$ cat src/rtl/uart_rx.sv
// UART receiver: 16x (or 8x) oversampled deframer with a valid/ready output
// and parity, framing and overrun status for the word on rx_data.
`timescale 1ns/1ps
module uart_rx #(
  parameter int OVERSAMPLE  = 16,
  parameter int SYNC_STAGES = 2
) (
  input  logic       clk,
  input  logic       rst,
  input  logic       baud_tick,
  input  logic       rx_en,
  input  logic       rx,
  input  logic [2:0] data_bits,
  input  logic [1:0] parity,
  input  logic       stop_bit,
  input  logic       rx_ready,
  output logic [8:0] rx_data,
  output logic       rx_valid,
  output logic       parity_err,
  output logic       frame_err,
  output logic       overrun_err,
  output logic       rx_idle
);

  localparam logic [3:0] CNT_HALF = 4'(OVERSAMPLE / 2 - 1);
  localparam logic [3:0] CNT_LAST = 4'(OVERSAMPLE - 1);

  typedef enum logic [2:0] {IDLE, START, DATA, PARITY, STOP} state_t;

  state_t state, state_nxt;
  logic [SYNC_STAGES-1:0] sync_q;
  logic       rx_s;
  logic [3:0] cnt, cnt_nxt, bit_cnt;
  logic [8:0] shreg;
  logic [2:0] db_l;
  logic [1:0] par_l;
  logic       stop_l, stop_cnt, par_pend, frame_pend, brk_wait, done;
  logic       par_en, sample_mid, start_det, data_smp, par_smp, stop_smp, last_stop;

  function automatic logic [3:0] bits_last(input logic [2:0] db);
    case (db)
      3'd0:    return 4'd4;
      3'd1:    return 4'd5;
      3'd2:    return 4'd6;
      3'd3:    return 4'd7;
      3'd4:    return 4'd8;
      default: return 4'd7;
    endcase
  endfunction

  always_ff @(posedge clk) begin
    if (rst) sync_q <= '1;
    else     sync_q <= {sync_q[SYNC_STAGES-2:0], rx};
  end
  assign rx_s = sync_q[SYNC_STAGES-1];

  assign par_en     = ^par_l;
  assign sample_mid = baud_tick && (cnt == CNT_LAST);

  always_ff @(posedge clk) begin
    if (rst) state <= IDLE;
    else     state <= state_nxt;
  end

  // done blocks re-arming so the finished word is not clobbered before it loads
  always_comb begin
    state_nxt = state;
    case (state)
      IDLE:    if (baud_tick && rx_en && !rx_s && !brk_wait && !done) state_nxt = START;
      START:   if (baud_tick && cnt == CNT_HALF) state_nxt = rx_s ? IDLE : DATA;
      DATA:    if (sample_mid && bit_cnt == bits_last(db_l)) state_nxt = par_en ? PARITY : STOP;
      PARITY:  if (sample_mid) state_nxt = STOP;
      STOP:    if (sample_mid && stop_cnt == stop_l) state_nxt = IDLE;
      default: state_nxt = IDLE;
    endcase
  end

  always_comb begin
    start_det = (state == IDLE) && (state_nxt == START);
    data_smp  = (state == DATA) && sample_mid;
    par_smp   = (state == PARITY) && sample_mid;
    stop_smp  = (state == STOP) && sample_mid;
    last_stop = stop_smp && (stop_cnt == stop_l);
    cnt_nxt   = cnt;
    if (baud_tick) begin
      if (state == IDLE || state_nxt != state || cnt == CNT_LAST) cnt_nxt = 4'd0;
      else                                                        cnt_nxt = cnt + 4'd1;
    end
  end

  always_ff @(posedge clk) begin
    if (rst) begin
      cnt <= 4'd0; bit_cnt <= 4'd0; shreg <= 9'd0; db_l <= 3'd0; par_l <= 2'd0;
      stop_l <= 1'b0; stop_cnt <= 1'b0; par_pend <= 1'b0; frame_pend <= 1'b0;
      brk_wait <= 1'b0; done <= 1'b0;
    end else begin
      cnt  <= cnt_nxt;
      done <= last_stop;
      if (start_det) begin
        db_l <= data_bits; par_l <= parity; stop_l <= stop_bit;
        shreg <= 9'd0; bit_cnt <= 4'd0; stop_cnt <= 1'b0;
        par_pend <= 1'b0; frame_pend <= 1'b0;
      end
      if (data_smp) begin
        shreg[bit_cnt] <= rx_s;
        bit_cnt        <= bit_cnt + 4'd1;
      end
      if (par_smp) par_pend <= (^shreg) ^ rx_s ^ (par_l == 2'b01);
      if (stop_smp) begin
        frame_pend <= frame_pend | ~rx_s;
        stop_cnt   <= stop_cnt + 1'b1;
      end
      // a low final stop sample means a break: wait for the line to return high
      if (last_stop && !rx_s)          brk_wait <= 1'b1;
      else if (state == IDLE && rx_s)  brk_wait <= 1'b0;
    end
  end

  always_ff @(posedge clk) begin
    if (rst) begin
      rx_data <= 9'd0; rx_valid <= 1'b0; parity_err <= 1'b0;
      frame_err <= 1'b0; overrun_err <= 1'b0; rx_idle <= 1'b1;
    end else begin
      rx_idle <= (state_nxt == IDLE);
      if (done) begin
        rx_data     <= shreg;
        parity_err  <= par_pend;
        frame_err   <= frame_pend;
        rx_valid    <= 1'b1;
        overrun_err <= rx_valid & ~rx_ready;
      end else if (rx_valid && rx_ready) begin
        rx_valid    <= 1'b0;
        parity_err  <= 1'b0;
        frame_err   <= 1'b0;
        overrun_err <= 1'b0;
      end
    end
  end

endmodule

$ cat config.mk
export PLATFORM = asap7
export DESIGN_NAME = uart_rx
export DESIGN_NICKNAME = d
export VERILOG_FILES = /design/src/rtl/uart_rx.sv
export SDC_FILE = /design/constraint.sdc
export NUM_CORES = 1
export LEC_CHECK = 0
export ABC_AREA = 0
export BUFFER_PORTS_ARGS = -buffer_cell BUFx4_ASAP7_75t_R
export CORE_AREA = 1 1 9.6 9.8
export CORNER = BC
export DETAILED_ROUTE_END_ITERATION = 7
export DIE_AREA = 0 0 10.6 10.8
export PLACE_DENSITY = 0.69
export SYNTH_ARGS = -nofsm -noshare
export SYNTH_HDL_FRONTEND = slang
export SYNTH_SLANG_ARGS = --single-unit
$ cat constraint.sdc
# times in ps, capacitances in fF
create_clock -name clk -period 225 [get_ports clk]
set_input_delay 22.5 -clock clk [delete_from_list [all_inputs] [get_ports clk]]
set_output_delay 22.5 -clock clk [all_outputs]
set_load 10 [all_outputs]
==> results.json <==
{
  "outcome": "finished clean",
  "pwr-share-clk": 0.399,
  "worstPathMaxFanout": 10,
  "synth_ff_type": "DFFHQNx1",
  "layout-area-overhead-vs-synth_pct": 14.9,
  "seq_power_share": 0.546,
  "drive_gt1_frac": 0.350,
  "p_leak_nw": 27.7,
  "postCtsSetupRepairBufs": 0,
  "hold_viol_final": 0,
  "clock_skew_ps": 4.01,
  "post-dp-hpwl_um": 433,
  "syn_area_per_cell_um2": 0.128,
  "grtUsageTotal": 0.0653,
  "syn_inst": 276,
  "clk_latency_ps": 42,
  "clk_pin_slew_ps": 33,
  "cts-buffers-inserted": 5,
  "worstPathCellList": "AND3x1 > AND2x4 > AO21x1 > OA21x2 > OA21x2 > NOR2x2",
  "io_pins": 26,
  "drtIter0Drc": 67,
  "drt_wl_total_um": 582,
  "syn_area_um2": 35.5,
  "synth_seq_cells": 47,
  "vias_per_cell": 6.36,
  "gp_congestion": 0.590,
  "rsz0062_at_grt": "no",
  "die_w_um": 10.6,
  "cp-start-kind": "register",
  "clockRootBuffer": "BUFx2",
  "dr.pass1.iters": 2,
  "finalCriticalPeriod_ps": 198,
  "cts_sinks": 47,
  "clock.fmax_mhz": 5060,
  "end_kind": "register",
  "cts_resized": 0,
  "finalMaxSlewViolations": 0,
  "cts-hold-fix-buffers": 1,
  "die_y_um": 10.8,
  "setup_tns_ps": 0,
  "p_int_uw": 455,
  "ir_worst_vdd_uv": 4290,
  "rows": 32,
  "worstPathArrival_ps": 230,
  "crit_type": "reg2reg",
  "grt_max_degree": 21,
  "vias": 2353,
  "ys_types": 35,
  "initial_utilization": 0.481,
  "port_buffers": 25,
  "yosys_warnings": 1,
  "grt_pass1_vias": 2171,
  "comb_power_share": 0.055,
  "swShare": 0.215,
  "cts_tree": "done",
  "drcViolationCount": 0,
  "max-cap-violations": 0,
  "critPathMostFrequentCell": "OA21x2",
  "avgRoutedWirePerCell_um": 1.57,
  "p_sw_uw": 125,
  "worst_pin_slew_ps": 87.3,
  "finalSetupViolCount": 0,
  "coreArea_um2": 73.7,
  "finalNetCount": 317,
  "finalCritPeriodShare": 0.879,
  "gr-total-overflow": 0,
  "max_stage_delay_ps": 56,
  "postSynth.asyncResetShare": 0,
  "ctsLongestPathBuffers": 2,
  "powerDensity_nw_per_um2": 14200,
  "place_area_um2": 39.5,
  "dieArea_um2": 114,
  "cts_max_level": 2,
  "crit_slowest_cell": "DFFHQNx1",
  "critPathRequiredTime_ps": 257,
  "fin_area_um2": 40.8,
  "relSlewSlack": 0.727,
  "ys_seq_area_frac": 0.387,
  "synth_fp_nets": 288,
  "diodes": 0,
  "hold_path.class": "in2reg",
  "grt_pass1_wl_um": 963,
  "ant_nets": 0
}
path summary, 6_finish.rpt:
path,from,endpoint,slack [ps],cells after the start
worst max-delay path,state[1]$_SDFF_PP0_,bit_cnt[2]$_SDFFE_PP0P_,27,6
worst min-delay path,rst,frame_err$_SDFFE_PP0P_,2,2
worst max register to register,state[1]$_SDFF_PP0_,bit_cnt[2]$_SDFFE_PP0P_,27,6
worst min register to register,sync_q[0]$_SDFF_PP1_,sync_q[1]$_SDFF_PP1_,32,1
worst max-delay path: cells and delay by family, from the launching register on:
| family | cells | cell delay (ps) |
|---|---|---|
| and+or+nand+nor | 3 | 73 |
| DFF | 1 | 56 |
| AOI/OAI and AO/OA | 3 | 58 |
Yosys cell counts, drive strengths merged (10+ instances only):
| master | n | area share |
|---|---|---|
| AND3 | 13 | 0.035 |
| AO21 | 13 | 0.032 |
| AOI21 | 17 | 0.056 |
| BUF | 13 | 0.030 |
| DFFHQN | 47 | 0.39 |
| INV | 36 | 0.046 |
| NAND2 | 33 | 0.081 |
| NOR2 | 14 | 0.038 |
| OA21 | 10 | 0.029 |
| OA211 | 20 | 0.066 |
| OR3 | 16 | 0.040 |
| XNOR2 | 11 | 0.050 |
final cells by class:
class                      count  area [um^2]
fill                         398         33.0
multi-input combinational    180         19.0
sequential                    47         13.7
timing repair buffer          35         3.40
inverter                      36         1.65
clock buffer                   8         1.11
tap                           64         1.87
per-layer routing:
layer | up-vias | wire, um | GRT usage
M4 | 22 | 31 | 0.0196
M1 | 1000 | - | -
M3 | 83 | 284 | 0.127
M5 | 0 | 16 | 0.0193
M7 | - | 0 | 0
M6 | 0 | 0 | 0
M2 | 1248 | 249 | 0.152
power groups by stage:
stage | combinational [mW] | clock [mW] | sequential [mW]
after CTS | 0.0316 | 0.233 | 0.317
after global placement | 0.0311 | 0 | 0.329
after detailed placement | 0.0310 | 0 | 0.329
final | 0.0317 | 0.232 | 0.317
after global routing | 0.0332 | 0.241 | 0.317
after floorplan | 0.0221 | 0 | 0.330
flip-flops by register name (all words and copies together) (netlist names):
| register | flops |
|---|---|
| rx_data | 9 |
| shreg | 9 |
| bit_cnt | 4 |
| cnt | 4 |
| db_l | 3 |
| state | 3 |
| par_l | 2 |
| sync_q | 2 |
| brk_wait | 1 |
| done | 1 |
| frame_err | 1 |
| frame_pend | 1 |
| overrun_err | 1 |
| par_pend | 1 |
| parity_err | 1 |
| rx_idle | 1 |
| rx_valid | 1 |
| stop_cnt | 1 |
| stop_l | 1 |
kinds of logic after synthesis:
| kind of cell | count (synthesis) | synth area share |
|---|---|---|
| xor gates and xnor gates | 12 | 0.0543 |
| AOI/OAI and AO/OA | 67 | 0.211 |
| DFF | 47 | 0.387 |
| buffers and inverters | 49 | 0.0769 |
| and+or+nand+nor | 101 | 0.272 |
per-stage QoR:
stage | instances | total power [mW] | util | setup slack [ps] | hold WS [ps]
after floorplan | 276 | 0.352 | - | 40.9 | 27.1
after global placement | 360 | 0.360 | 0.536 | 32.7 | 30.7
after detailed placement | 360 | 0.361 | 0.536 | 30.9 | 30.9
after CTS | 369 | 0.581 | 0.552 | 29.4 | 0.603
after global routing | 370 | 0.591 | 0.553 | 23.0 | 0.0729
final | 370 | 0.580 | 0.553 | 27.2 | 1.68
cell usage in the layout (no fill, tap or decap), drive strengths merged:
master	instances
AND2	5
DFFHQN	47
NAND2	33
OA222	1
XNOR2	11
AND4	4
INV	36
OA211	20
AND3	13
OA21	10
AO21	13
BUF	43
NOR2	14
AO22	1
OAI21	1
OR2	5
AOI21	17
AO32	1
OR4	5
AO221	3
AND5	6
OR3	16
XOR2	1
No activity file was read; power rests on OpenSTA's default activity.
